<file path="config.mk">
export PLATFORM = ihp-sg13g2
export DESIGN_NAME = pc_redirect_unit
export DESIGN_NICKNAME = d
export VERILOG_FILES = /design/src/rtl/pc_redirect_unit.sv
export SDC_FILE = /design/constraint.sdc
export NUM_CORES = 1
export LEC_CHECK = 0
export BUFFER_PORTS_ARGS = -buffer_cell sg13g2_buf_2
export CAP_MARGIN = 40
export CORE_MARGIN = 22
export CORE_UTILIZATION = 52
export CTS_CLUSTER_SIZE = 4
export DETAILED_ROUTE_END_ITERATION = 6
export PLACE_DENSITY_LB_ADDON = 0.12
export SLEW_MARGIN = 15
export SYNTH_ARGS = -nofsm -noshare
export SYNTH_HDL_FRONTEND = slang
export SYNTH_SLANG_ARGS = --single-unit
</file>
<file path="constraint.sdc">
create_clock -name clk -period 2.4 [get_ports clk]
set_clock_uncertainty 0.2 [all_clocks]
set_input_delay 0.72 -clock clk [delete_from_list [all_inputs] [get_ports clk]]
set_output_delay 0.72 -clock clk [all_outputs]
set_load 0.02 [all_outputs]
</file>
<file path="src/rtl/pc_redirect_unit.sv">
// Program-counter owner: issues sequential fetch addresses under a valid/ready handshake
// and applies EX-stage redirects (branch/JAL target or JALR result), flushing the wrong path.
module pc_redirect_unit #(
    parameter int              XLEN         = 32,
    parameter logic [XLEN-1:0] RESET_PC     = '0,
    parameter int              FLUSH_CYCLES = 2
) (
    input  logic            clk,
    input  logic            rst,
    input  logic            redirect_valid,
    input  logic [1:0]      bc_sel,
    input  logic [XLEN-1:0] branch_target,
    input  logic [XLEN-1:0] alu_out,
    input  logic            stall,
    input  logic            if_ready,
    output logic [XLEN-1:0] pc,
    output logic [XLEN-1:0] pc_plus4,
    output logic            if_valid,
    output logic            flush,
    output logic            misaligned_err,
    output logic [1:0]      dbg_state
);

    typedef enum logic [1:0] {
        ST_BOOT  = 2'd0,
        ST_RUN   = 2'd1,
        ST_FLUSH = 2'd2,
        ST_TRAP  = 2'd3
    } state_t;

    // Handshake: a fetch is taken on an edge where if_valid & if_ready are both high
    // and stall is low; while not taken, pc and if_valid hold steady.

    localparam logic [XLEN-1:0] PC_STEP      = XLEN'(4);
    localparam logic [XLEN-1:0] JALR_MASK    = ~XLEN'(1);
    localparam logic [2:0]      FLUSH_RELOAD = 3'(FLUSH_CYCLES - 1);

    state_t          r_state;
    logic [2:0]      r_flush_cnt;
    logic [XLEN-1:0] r_pc;
    logic            r_if_valid;
    logic            r_flush;
    logic            r_misaligned;

    logic            w_taken;
    logic [XLEN-1:0] w_target;
    logic            w_target_misaligned;
    logic            w_advance;
    logic [XLEN-1:0] w_pc_plus4;

    assign w_taken             = redirect_valid & ((bc_sel == 2'b01) | (bc_sel == 2'b10));
    assign w_target            = (bc_sel == 2'b10) ? (alu_out & JALR_MASK) : branch_target;
    assign w_target_misaligned = |w_target[1:0];
    assign w_advance           = r_if_valid & if_ready & ~stall;
    assign w_pc_plus4          = r_pc + PC_STEP;

    always_ff @(posedge clk or posedge rst) begin
        if (rst) begin
            r_state      <= ST_BOOT;
            r_flush_cnt  <= 3'd0;
            r_pc         <= RESET_PC;
            r_if_valid   <= 1'b0;
            r_flush      <= 1'b0;
            r_misaligned <= 1'b0;
        end else if (r_state != ST_TRAP) begin
            if (w_taken) begin
                if (w_target_misaligned) begin
                    // pc stays on the last good address so the trap handler can inspect it
                    r_state      <= ST_TRAP;
                    r_flush_cnt  <= 3'd0;
                    r_if_valid   <= 1'b0;
                    r_flush      <= 1'b0;
                    r_misaligned <= 1'b1;
                end else begin
                    r_state     <= ST_FLUSH;
                    r_flush_cnt <= FLUSH_RELOAD;
                    r_pc        <= w_target;
                    r_if_valid  <= 1'b0;
                    r_flush     <= 1'b1;
                end
            end else begin
                case (r_state)
                    ST_BOOT: begin
                        r_state    <= ST_RUN;
                        r_if_valid <= 1'b1;
                    end
                    ST_RUN: begin
                        if (w_advance) begin
                            r_pc <= w_pc_plus4;
                        end
                    end
                    ST_FLUSH: begin
                        if (r_flush_cnt == 3'd0) begin
                            r_state    <= ST_RUN;
                            r_if_valid <= 1'b1;
                            r_flush    <= 1'b0;
                        end else begin
                            r_flush_cnt <= r_flush_cnt - 3'd1;
                        end
                    end
                    default: begin
                        r_state <= r_state;
                    end
                endcase
            end
        end
    end

    assign pc             = r_pc;
    assign pc_plus4       = w_pc_plus4;
    assign if_valid       = r_if_valid;
    assign flush          = r_flush;
    assign misaligned_err = r_misaligned;
    assign dbg_state      = r_state;

endmodule
</file>
==> results by group, run 1 <==
Run status
  – Status: complete, no violations

Setup path
  – FF-to-FF Start: dbg_state[0]
  – CP max stage cell: dfrbpq_2
  – Crit-path cells: and3_2 -> nand3_1 -> buf_4 -> buf_2 -> buf_1 -> nor3_2 -> xor2_1 -> buf_2
  – Critical Path AT: 1.40 ns
  – Most used cell along the critical path: buf_2
  – Worst-path maximum fanout: 6
  – Setup crit end kind: output port
  – Crit path launch: pc[3]
  – CP Launch Type: flop
  – R2R Setup Slk: 0.77 ns
  – Type of the worst setup path: flop to output port
  – Worst setup path endpoint: pc_plus4[28]
  – Crit path buffers/inverters: 4
  – Crit. path cell count: 8
  – WP data required: 1.48 ns
  – Crit-path max cell delay: 0.21 ns
  – Top cell family by delay on the critical path: simple AND/OR/NAND/NOR gates
  – R2r worst-path depth: 7
  – Reg2reg end: pc[30]

Clocking
  – CTS tree: built
  – CTS Hold Buffers Added: 0
  – Clk sinks: 40
  – Clk buf depth: 2
  – Worst skew pair latency: 0.23 ns
  – CTS root buffer: buf_4
  – CTS clk-pin slew, worst paths: 0.04 ns
  – CTS buffer count: 9
  – Total number of H-tree levels: 3

Routing
  – Post-route ant nets: 0
  – Residual DRC: 0
  – Vias per inst: 6.01
  – 1st-pass router iterations: 5
  – Vias: 3843
  – Routed WL: 17200 um
  – Wire length per cell: 26.9 um
  – Drt initial violations: 290

Die
  – Well Taps: 0
  – Chip width: 152 um
  – Die area: 0.0232 sq mm
  – Core area: 0.0114 sq mm
  – Die Ht: 152 um
  – Ports: 140
  – FP Rows: 28
  – Starting Density: 53.4%

Timing
  – Final Hold Violating Endpoints: 0
  – Worst slew pin tran: 0.331 ns
  – RSZ-0062 raised after global routing: true
  – Final Cycle Share: 96.8%
  – Setup ws final: 0.0757 ns
  – Max transition margin: 86.8%
  – Hold slack: 0.0833 ns
  – Final setup viols: 0
  – Min Tclk post-route: 2.32 ns
  – Peak Freq: 430 MHz
  – Pins Over Slew Limit: 0
  – Max-fanout violation count: 0

Power
  – Pwr per Cell Area: 165 mW/mm^2
  – Max VDD drop: 2.29 mV
  – Leak: 263 nW

Global routing
  – Antenna violations before repair: 0
  – Vias in the first global route: 3705
  – First-pass GRT wire length: 25200 um
  – Total gr overflow: 0
  – Largest net degree at the start of global routing: 9
  – GRT Overall Usage: 9.51%

Placement
  – Placed Area: 0.00734 sq mm
  – Pre-CTS setup slack: 0.157 ns
  – DP Wirelength: 13600 um
  – Routability cong.: 0.564
  – Placed Cells incl. Taps: 590
  – I/O Buffers: 138

Cells and area
  – Filler cell count: 609
  – Ant diodes: 0
  – Share of cells above drive strength 1: 31.0%
  – Area grow syn2layout: 29.2%
  – Final nets: 712
  – Non-Filler Instances: 639
  – Design area: 0.00789 sq mm

Logic synthesis
  – Warnings, synthesis: 1
  – Post-synthesis simple-gate area fraction: 30.5%
  – Register area share after synthesis: 32.1%
  – Syn nets: 511
  – Synth unique cells: 35
  – Mux share of post-synthesis cell area: 6.84%
  – Cells after Synth: 440
  – XOR/XNOR Fraction of Synth Area: 7.14%
  – Synth Flop Type: dfrbpq_1
  – #FFs+latches synth: 40
  – Syn_area_per_cell: 13.9 sq um
  – Combinational family with the most area after synthesis: simple AND/OR/NAND/NOR gates
  – Compound-Gate Fraction of Synth Area: 14.3%
  – Synthesized cell area: 0.00610 sq mm

Min path
  – Min-delay worst type: flop to flop
  – Hold Startpoint: flush
  – Worst hold path depth: 2

Run
  – Max-Cap Viols: 0
## layer usage
metal   GRT usage [%]  wire (um)
Metal2           24.9       9140
Metal3           14.3       7160
Metal4          0.118        864
Metal5              0          0
## worst min-delay path, cell delays in order (launching register included)
cell      delay, ns
dfrbpq_1       0.18
a21oi_1        0.04
a21oi_1        0.03
## worst min path at each step
stage | endpoint | slack, ns
after floorplan | r_flush_cnt[2] | 0.06
after global placement | r_flush_cnt[2] | 0.07
after detailed placement | flush | 0.07
after CTS | flush | 0.09
after global routing | r_flush_cnt[2] | 0.1
final | flush | 0.08
## flip-flops by register name, summed over array words and instances, names as in the netlist
| signal | flops |
|---|---|
| pc | 32 |
| dbg_state | 2 |
| r_flush_cnt | 3 |
| if_valid | 1 |
| misaligned_err | 1 |
| flush | 1 |
## kinds of logic (layout without fill, tap and decap cells)
logic type,after synthesis,after routing
AOI/OAI and AO/OA,85,85
xor gates and xnor gates,30,30
buffers and inverters,65,264
DFF,40,40
muxes,23,23
and+or+nand+nor,197,197
## power breakdown
group	total, mW	internal [mW]	switching (mW)
Clock	0.285	0.137	0.147
Sequential	0.865	0.864	0.000859
Combinational	0.149	0.0712	0.0777
## synthesized netlist by cell type, types with 2 or more instances
library cell	instances	share of area [%]
a221oi_1	9	2.1
nand2_2	2	0.36
xnor2_1	23	5.5
nand3_1	34	5.1
nand2_1	56	6.7
xor2_1	7	1.7
and2_1	7	1.0
inv_1	20	1.8
and3_1	4	0.83
nor2_1	26	3.1
nand4_1	15	2.7
dfrbpq_1	40	32
mux2_1	23	6.8
nor2b_1	4	0.59
nor4_2	7	2.5
buf_8	3	1.2
o21ai_1	39	5.8
buf_1	19	2.3
buf_2	18	2.7
or3_1	2	0.42
nor4_1	3	0.54
buf_4	5	1.2
nand2b_1	6	0.89
nor3_1	14	2.1
or2_1	2	0.30
a22oi_1	15	2.7
and4_1	9	2.1
a21oi_1	15	2.2
a21o_1	7	1.5
## repair_timing
item	4_1_cts	5_1_grt
setup endpoints to repair	15	20
resized for setup	5	21
setup buffers	11	29
gates cloned	0	0
pin swaps	7	12
## layout by cell type (no fill, tap or decap)
| cell type | n |
|---|---|
| a22oi_1 | 15 |
| a221oi_1 | 9 |
| or2_2 | 1 |
| o21ai_1 | 39 |
| nor4_1 | 1 |
| nand3b_1 | 1 |
| dfrbpq_2 | 14 |
| and3_2 | 2 |
| xor2_1 | 7 |
| nand2_2 | 2 |
| a21oi_1 | 15 |
| a21o_1 | 7 |
| nand3_1 | 34 |
| nand2b_2 | 1 |
| nand4_1 | 15 |
| nor2_2 | 2 |
| buf_1 | 80 |
| nand2b_1 | 6 |
| and3_1 | 2 |
| and4_1 | 9 |
| nor3_2 | 1 |
| dfrbpq_1 | 26 |
| nor3_1 | 14 |
| or3_2 | 1 |
| xnor2_1 | 23 |
| and2_2 | 1 |
| mux2_1 | 23 |
| inv_1 | 20 |
| nor4_2 | 9 |
| or3_1 | 2 |
| nand2_1 | 56 |
| and2_1 | 6 |
| buf_2 | 148 |
| nor2_1 | 25 |
| buf_4 | 14 |
| or4_1 | 1 |
| buf_8 | 2 |
| nor2b_1 | 4 |
| or2_1 | 1 |
## per-stage QoR
stage | setup TNS, ns | utilization (%) | power, mW
after floorplan | 0 | - | 0.958
after global placement | 0 | 64.2 | 1.02
after detailed placement | 0 | 64.2 | 1.02
after CTS | -0.00192 | 66.5 | 1.31
after global routing | -0.162 | 69.0 | 1.34
final | 0 | 69.0 | 1.30
## cell type report
class	instances	area, sq um	share of cell area, %
Sequential cell	40	1980	25.2
Clock buffer	9	131	1.66
Inverter	20	109	1.38
Multi-Input combinational cell	335	3620	45.9
Timing Repair Buffer	235	2040	25.9
No activity file was read; power rests on OpenSTA's default activity.
==> inputs of run 2 (changes only) <==
==> constraint.sdc (replaced) <==
create_clock -name clk -period 2.6 [get_ports clk]
set_clock_uncertainty 0.2 [all_clocks]
set_input_delay 0.78 -clock clk [delete_from_list [all_inputs] [get_ports clk]]
set_output_delay 0.78 -clock clk [all_outputs]
set_load 0.02 [all_outputs]
==> results by group, run 2 (synthesis results as in run 1) <==
Run status
  – Status: complete, no violations

Timing
  – Min Tclk post-route: 2.48 ns
  – Max transition margin: 85.8% (-1.0 points)
  – Hold slack: 0.0829 ns (-0.000403 ns)
  – Final Cycle Share: 95.5%
  – Setup ws final: 0.117 ns (+0.0414 ns)
  – Final setup viols: 0 (unchanged)
  – Pins Over Slew Limit: 0 (unchanged)
  – Final Hold Violating Endpoints: 0 (unchanged)
  – Peak Freq: 403 MHz
  – RSZ-0062 raised after global routing: true
  – Worst slew pin tran: 0.356 ns (+0.0257 ns)
  – Max-fanout violation count: 0 (unchanged)

Cells and area
  – Final nets: 678 (-4.8%)
  – Sequential Area: 0.00196 sq mm (-1.3%)
  – Share of cells above drive strength 1: 28.9% (-2.1 points)
  – Most common cell after layout, fill and taps aside: buf_2
  – Area of the multi-input gates: 0.00361 sq mm (-0.30%)
  – Largest register FFs: 32 (unchanged)
  – Design area: 0.00755 sq mm (-4.3%)
  – Ant diodes: 0 (unchanged)
  – Area grow syn2layout: 23.7%
  – Most frequent cells in the layout: 147 x buf_2, 55 x nand2_1, 52 x buf_1, 40 x dfrbpq_1, 39 x o21ai_1
  – Filler cell count: 625 (+2.6%)
  – Final core occ: 66.0% (-3.0 points)

Setup path
  – CP Launch Type: flop
  – Type of the worst setup path: flop to output port
  – Critical Path AT: 1.50 ns (+0.10 ns)
  – Setup crit end kind: output port
  – WP data required: 1.62 ns (+0.14 ns)
  – Worst-path maximum fanout: 8 (+2)
  – R2r worst-path depth: 7 (unchanged)
  – FF-to-FF Start: dbg_state[0]
  – Reg2reg end: pc[6]
  – R2R Setup Slk: 0.87 ns (+0.10 ns)

Placement
  – Placed Area: 0.00728 sq mm (-0.84%)
  – Routability cong.: 0.563 (-0.28%)
  – I/O Buffers: 138 (unchanged)
  – Pre-CTS setup slack: 0.266 ns (+0.109 ns)
  – DP Wirelength: 13400 um (-1.0%)

Routing
  – Drt initial violations: 225 (-22%)
  – Residual DRC: 0 (unchanged)
  – Wire length per cell: 27.0 um (+0.63%)
  – Vias: 3708 (-3.5%)
  – 1st-pass router iterations: 4 (-1)
  – Routed WL: 16400 um (-4.7%)
  – Post-route ant nets: 0 (unchanged)
  – Vias per inst: 6.13 (+1.9%)

Die
  – FP Rows: 28 (unchanged)
  – Well Taps: 0 (unchanged)
  – Core area: 0.0114 sq mm (unchanged)
  – Die Ht: 152 um (unchanged)
  – Chip width: 152 um (unchanged)
  – Starting Density: 53.4% (unchanged)
  – Ports: 140 (unchanged)
  – Die area: 0.0232 sq mm (unchanged)

Clocking
  – CTS buffer count: 9 (unchanged)
  – Total number of H-tree levels: 3 (unchanged)
  – Clk buf depth: 2 (unchanged)
  – CTS tree: built
  – Worst skew pair latency: 0.23 ns (about the same)
  – CTS root buffer: buf_4
  – CTS clk-pin slew, worst paths: 0.04 ns (about the same)
  – Clk sinks: 40 (unchanged)

Global routing
  – Largest net degree at the start of global routing: 9 (unchanged)
  – GRT Overall Usage: 9.19% (-0.32 points)
  – Total gr overflow: 0 (unchanged)
  – Vias in the first global route: 3689 (-0.43%)
  – Antenna violations before repair: 0 (unchanged)
  – First-pass GRT wire length: 24400 um (-3.1%)

Power
  – Pwr per Cell Area: 160 mW/mm^2 (-3.1%)
  – Post-layout power: 1.20 mW (-7.3%)
  – Max VDD drop: 5.13 mV (+120%)
  – Leak: 279 nW (+6.3%)

Min path
  – Hold Startpoint: misaligned_err
  – Worst hold path depth: 2 (unchanged)
  – WHS Endpoint: misaligned_err
  – Min-delay worst type: flop to flop

Run
  – Max-Cap Viols: 0 (unchanged)
==> run 2: area by class of cell <==
class                      instances  share of cell area [%]
clock buffer                       9                    1.73
inverter                          20                    1.44
multi-input combinational        335                    47.8
sequential                        40                    26.0
timing repair buffer             201                    23.1
==> run 2: worst max-delay path by stage <==
stage,cells after the start,startpoint,endpoint
2_1_floorplan,6,pc[11],pc_plus4[24]
3_3_place_gp,6,pc[2],pc_plus4[24]
3_5_place_dp,6,pc[2],pc_plus4[24]
4_1_cts,6,pc[2],pc_plus4[24]
5_1_grt,7,pc[7],pc_plus4[24]
6_report,6,pc[8],pc_plus4[29]
==> run 2: per-stage QoR <==
| step | setup TNS (ns) | instances |
|---|---|---|
| finish | 0 | 605 |
| global route | -0.0338 | 605 |
| CTS | 0 | 591 |
| detailed placement | 0 | 582 |
| global placement | 0 | 582 |
| floorplan | 0 | 440 |
==> run 2: timing repair <==
action,4_1_cts,5_1_grt
gates resized for setup,0,6
setup endpoints to repair,0,12
setup buffers,0,14
hold buffers,0,0
==> run 2: power by group <==
group / switching [mW] / internal [mW] / total [mW]
sequential: 0.000797 / 0.796 / 0.797
combinational: 0.0721 / 0.0658 / 0.138
clock: 0.143 / 0.127 / 0.270
==> run 2: worst max-delay path: stages (launching register included) <==
cell,delay (ns)
dfrbpq_1,0.24
nand3_1,0.17
or2_2,0.25
nor4_1,0.18
nand4_1,0.20
xnor2_1,0.13
buf_2,0.11
==> run 2: routing by layer <==
layer | GRT usage, % | vias to the layer above | routed length, um
Metal4 | 0.177 | 0 | 445
Metal5 | 0 | - | 0
Metal1 | - | 1904 | -
Metal3 | 13.9 | 108 | 7030
Metal2 | 24.0 | 1696 | 8880
==> inputs of run 3 (changes only) <==
--- a/config.mk
+++ b/config.mk
@@ -12,6 +12,7 @@
 export CTS_CLUSTER_SIZE = 4
 export DETAILED_ROUTE_END_ITERATION = 6
 export PLACE_DENSITY_LB_ADDON = 0.12
+export REMOVE_ABC_BUFFERS = 1
 export SLEW_MARGIN = 15
 export SYNTH_ARGS = -nofsm -noshare
 export SYNTH_HDL_FRONTEND = slang
==> results by group, run 3 (synthesis results as in run 1) <==
Run status
  – Status: complete, no violations

Cells and area
  – Most common cell after layout, fill and taps aside: buf_2
  – Area grow syn2layout: 24.0%
  – Share of cells above drive strength 1: 28.5% (-0.38 points)
  – Non-Filler Instances: 606 (+0.17%)
  – Design area: 0.00757 sq mm (+0.29%)
  – Most frequent cells in the layout: 142 x buf_2, 56 x nand2_1, 56 x buf_1, 39 x o21ai_1, 38 x dfrbpq_1
  – Ant diodes: 0 (unchanged)
  – Largest register FFs: 32 (unchanged)
  – Final nets: 679 (+0.15%)

Routing
  – 1st-pass router iterations: 4 (unchanged)
  – Vias: 3711 (+0.081%)
  – Residual DRC: 0 (unchanged)
  – Wire length per cell: 26.8 um (-0.88%)
  – Routed WL: 16200 um (-0.72%)
  – Vias per inst: 6.12 (about the same)
  – Post-route ant nets: 0 (unchanged)
  – Drt initial violations: 230 (+2.2%)

Clocking
  – Clk buf depth: 2 (unchanged)
  – CTS clk-pin slew, worst paths: 0.04 ns (about the same)
  – CTS tree: built
  – CTS buffer count: 9 (unchanged)
  – Worst skew pair latency: 0.23 ns (about the same)
  – Total number of H-tree levels: 3 (unchanged)
  – CTS Hold Buffers Added: 0 (unchanged)
  – CTS root buffer: buf_4
  – Clk sinks: 40 (unchanged)

Timing
  – Max-fanout violation count: 0 (unchanged)
  – Min Tclk post-route: 2.53 ns (+0.0469 ns)
  – Setup_tns: 0 ns (unchanged)
  – Pins Over Slew Limit: 0 (unchanged)
  – Final setup viols: 0 (unchanged)
  – Setup ws final: 0.0702 ns (-0.0469 ns)
  – Final Cycle Share: 97.3% (+1.8 points)
  – Max transition margin: 87.2% (+1.4 points)
  – RSZ-0062 raised after global routing: true
  – Peak Freq: 395 MHz (-1.9%)
  – Worst slew pin tran: 0.321 ns (-0.0349 ns)
  – Final Hold Violating Endpoints: 0 (unchanged)

Run
  – Max-Cap Viols: 0 (unchanged)

Setup path
  – R2R Setup Slk: 0.91 ns (+0.04 ns)
  – CP Launch Type: flop
  – Crit path launch: pc[6]
  – Reg2reg end: pc[18]
  – Setup crit end kind: output port
  – Worst setup path endpoint: pc_plus4[15]
  – WP data required: 1.62 ns (about the same)
  – FF-to-FF Start: dbg_state[0]
  – R2r worst-path depth: 7 (unchanged)
  – Critical Path AT: 1.55 ns (+0.05 ns)
  – Worst-path maximum fanout: 7 (-1)
  – Type of the worst setup path: flop to output port

Die
  – Core area: 0.0114 sq mm (unchanged)
  – Die Ht: 152 um (unchanged)
  – Chip width: 152 um (unchanged)
  – FP Rows: 28 (unchanged)
  – Die area: 0.0232 sq mm (unchanged)
  – Starting Density: 53.4% (unchanged)
  – Ports: 140 (unchanged)
  – Well Taps: 0 (unchanged)

Placement
  – Pre-CTS setup slack: 0.277 ns (+0.0113 ns)
  – Placed Cells incl. Taps: 587 (+0.86%)
  – I/O Buffers: 138 (unchanged)
  – DP Wirelength: 13100 um (-2.4%)
  – Placed Area: 0.00732 sq mm (+0.57%)
  – Routability cong.: 0.571 (+1.4%)

Power
  – Post-layout power: 1.21 mW (+0.37%)
  – Leak: 279 nW (-0.18%)
  – Pwr per Cell Area: 160 mW/mm^2 (about the same)
  – Max VDD drop: 2.41 mV (-53%)

Global routing
  – GRT Overall Usage: 9.22% (+0.030 points)
  – Total gr overflow: 0 (unchanged)
  – Largest net degree at the start of global routing: 9 (unchanged)
  – Antenna violations before repair: 0 (unchanged)
  – First-pass GRT wire length: 24500 um (+0.56%)
  – Vias in the first global route: 3707 (+0.49%)

Min path
  – Min-delay worst type: flop to flop
## run 3: cell types whose count changed in the layout (fill, tap and decap cells not counted), moves of 2 or more
cell      delta
dfrbpq_2     +2
dfrbpq_1     -2
buf_2        -5
buf_1        +4
## run 3: per-layer routing
layer | vias to the layer above | part of all wire [%] | track usage (%) | routed length [um]
Metal1 | 1909 | - | - | -
Metal5 | - | 0.16 | 0 | 26
Metal2 | 1682 | 52 | 23.0 | 8390
Metal3 | 118 | 44 | 14.7 | 7220
Metal4 | 2 | 3.7 | 0.216 | 593
## run 3: worst min-delay path by stage
stage,from,to,slack (ns),cells after the start
floorplan,r_flush_cnt[2],r_flush_cnt[2],0.06,2
global route,pc[1],pc[1],0.10,1
detailed placement,flush,flush,0.07,2
global placement,r_flush_cnt[2],r_flush_cnt[2],0.07,2
CTS,flush,flush,0.09,2
finish,misaligned_err,misaligned_err,0.09,2
## run 3: power breakdown
part           internal (mW)  switching, mW  total [mW]
Clock                  0.127          0.147       0.274
Sequential             0.796       0.000667       0.797
Combinational         0.0659         0.0723       0.138
Total                  0.989          0.220        1.21
## run 3: final cells by class
| cell class | instances | area (sq um) |
|---|---|---|
| clock buffer | 9 | 131 |
| fill | 622 | 3860 |
| inverter | 20 | 109 |
| multi-input combinational | 335 | 3600 |
| sequential | 40 | 1960 |
| timing repair buffer | 202 | 1760 |
## run 3: per-stage QoR
stage | hold WS (ns) | util [%]
finish | 0.0851 | 66.2
global route | 0.102 | 66.2
CTS | 0.0871 | 65.2
detailed placement | 0.0742 | 64.0
global placement | 0.0693 | 64.0
floorplan | 0.0566 | -
## run 3: worst max-delay path: stages, from the launching register on
cell and delay, ns:
dfrbpq_1 0.18, buf_1 0.16, nand2_2 0.16, nor4_2 0.33
nand3_1 0.24, xnor2_1 0.14, buf_2 0.11
## run 3: what timing repair did
item | 4_1_cts | 5_1_grt
resized for setup | 0 | 6
setup endpoints to repair | 0 | 15
setup buffers | 0 | 10
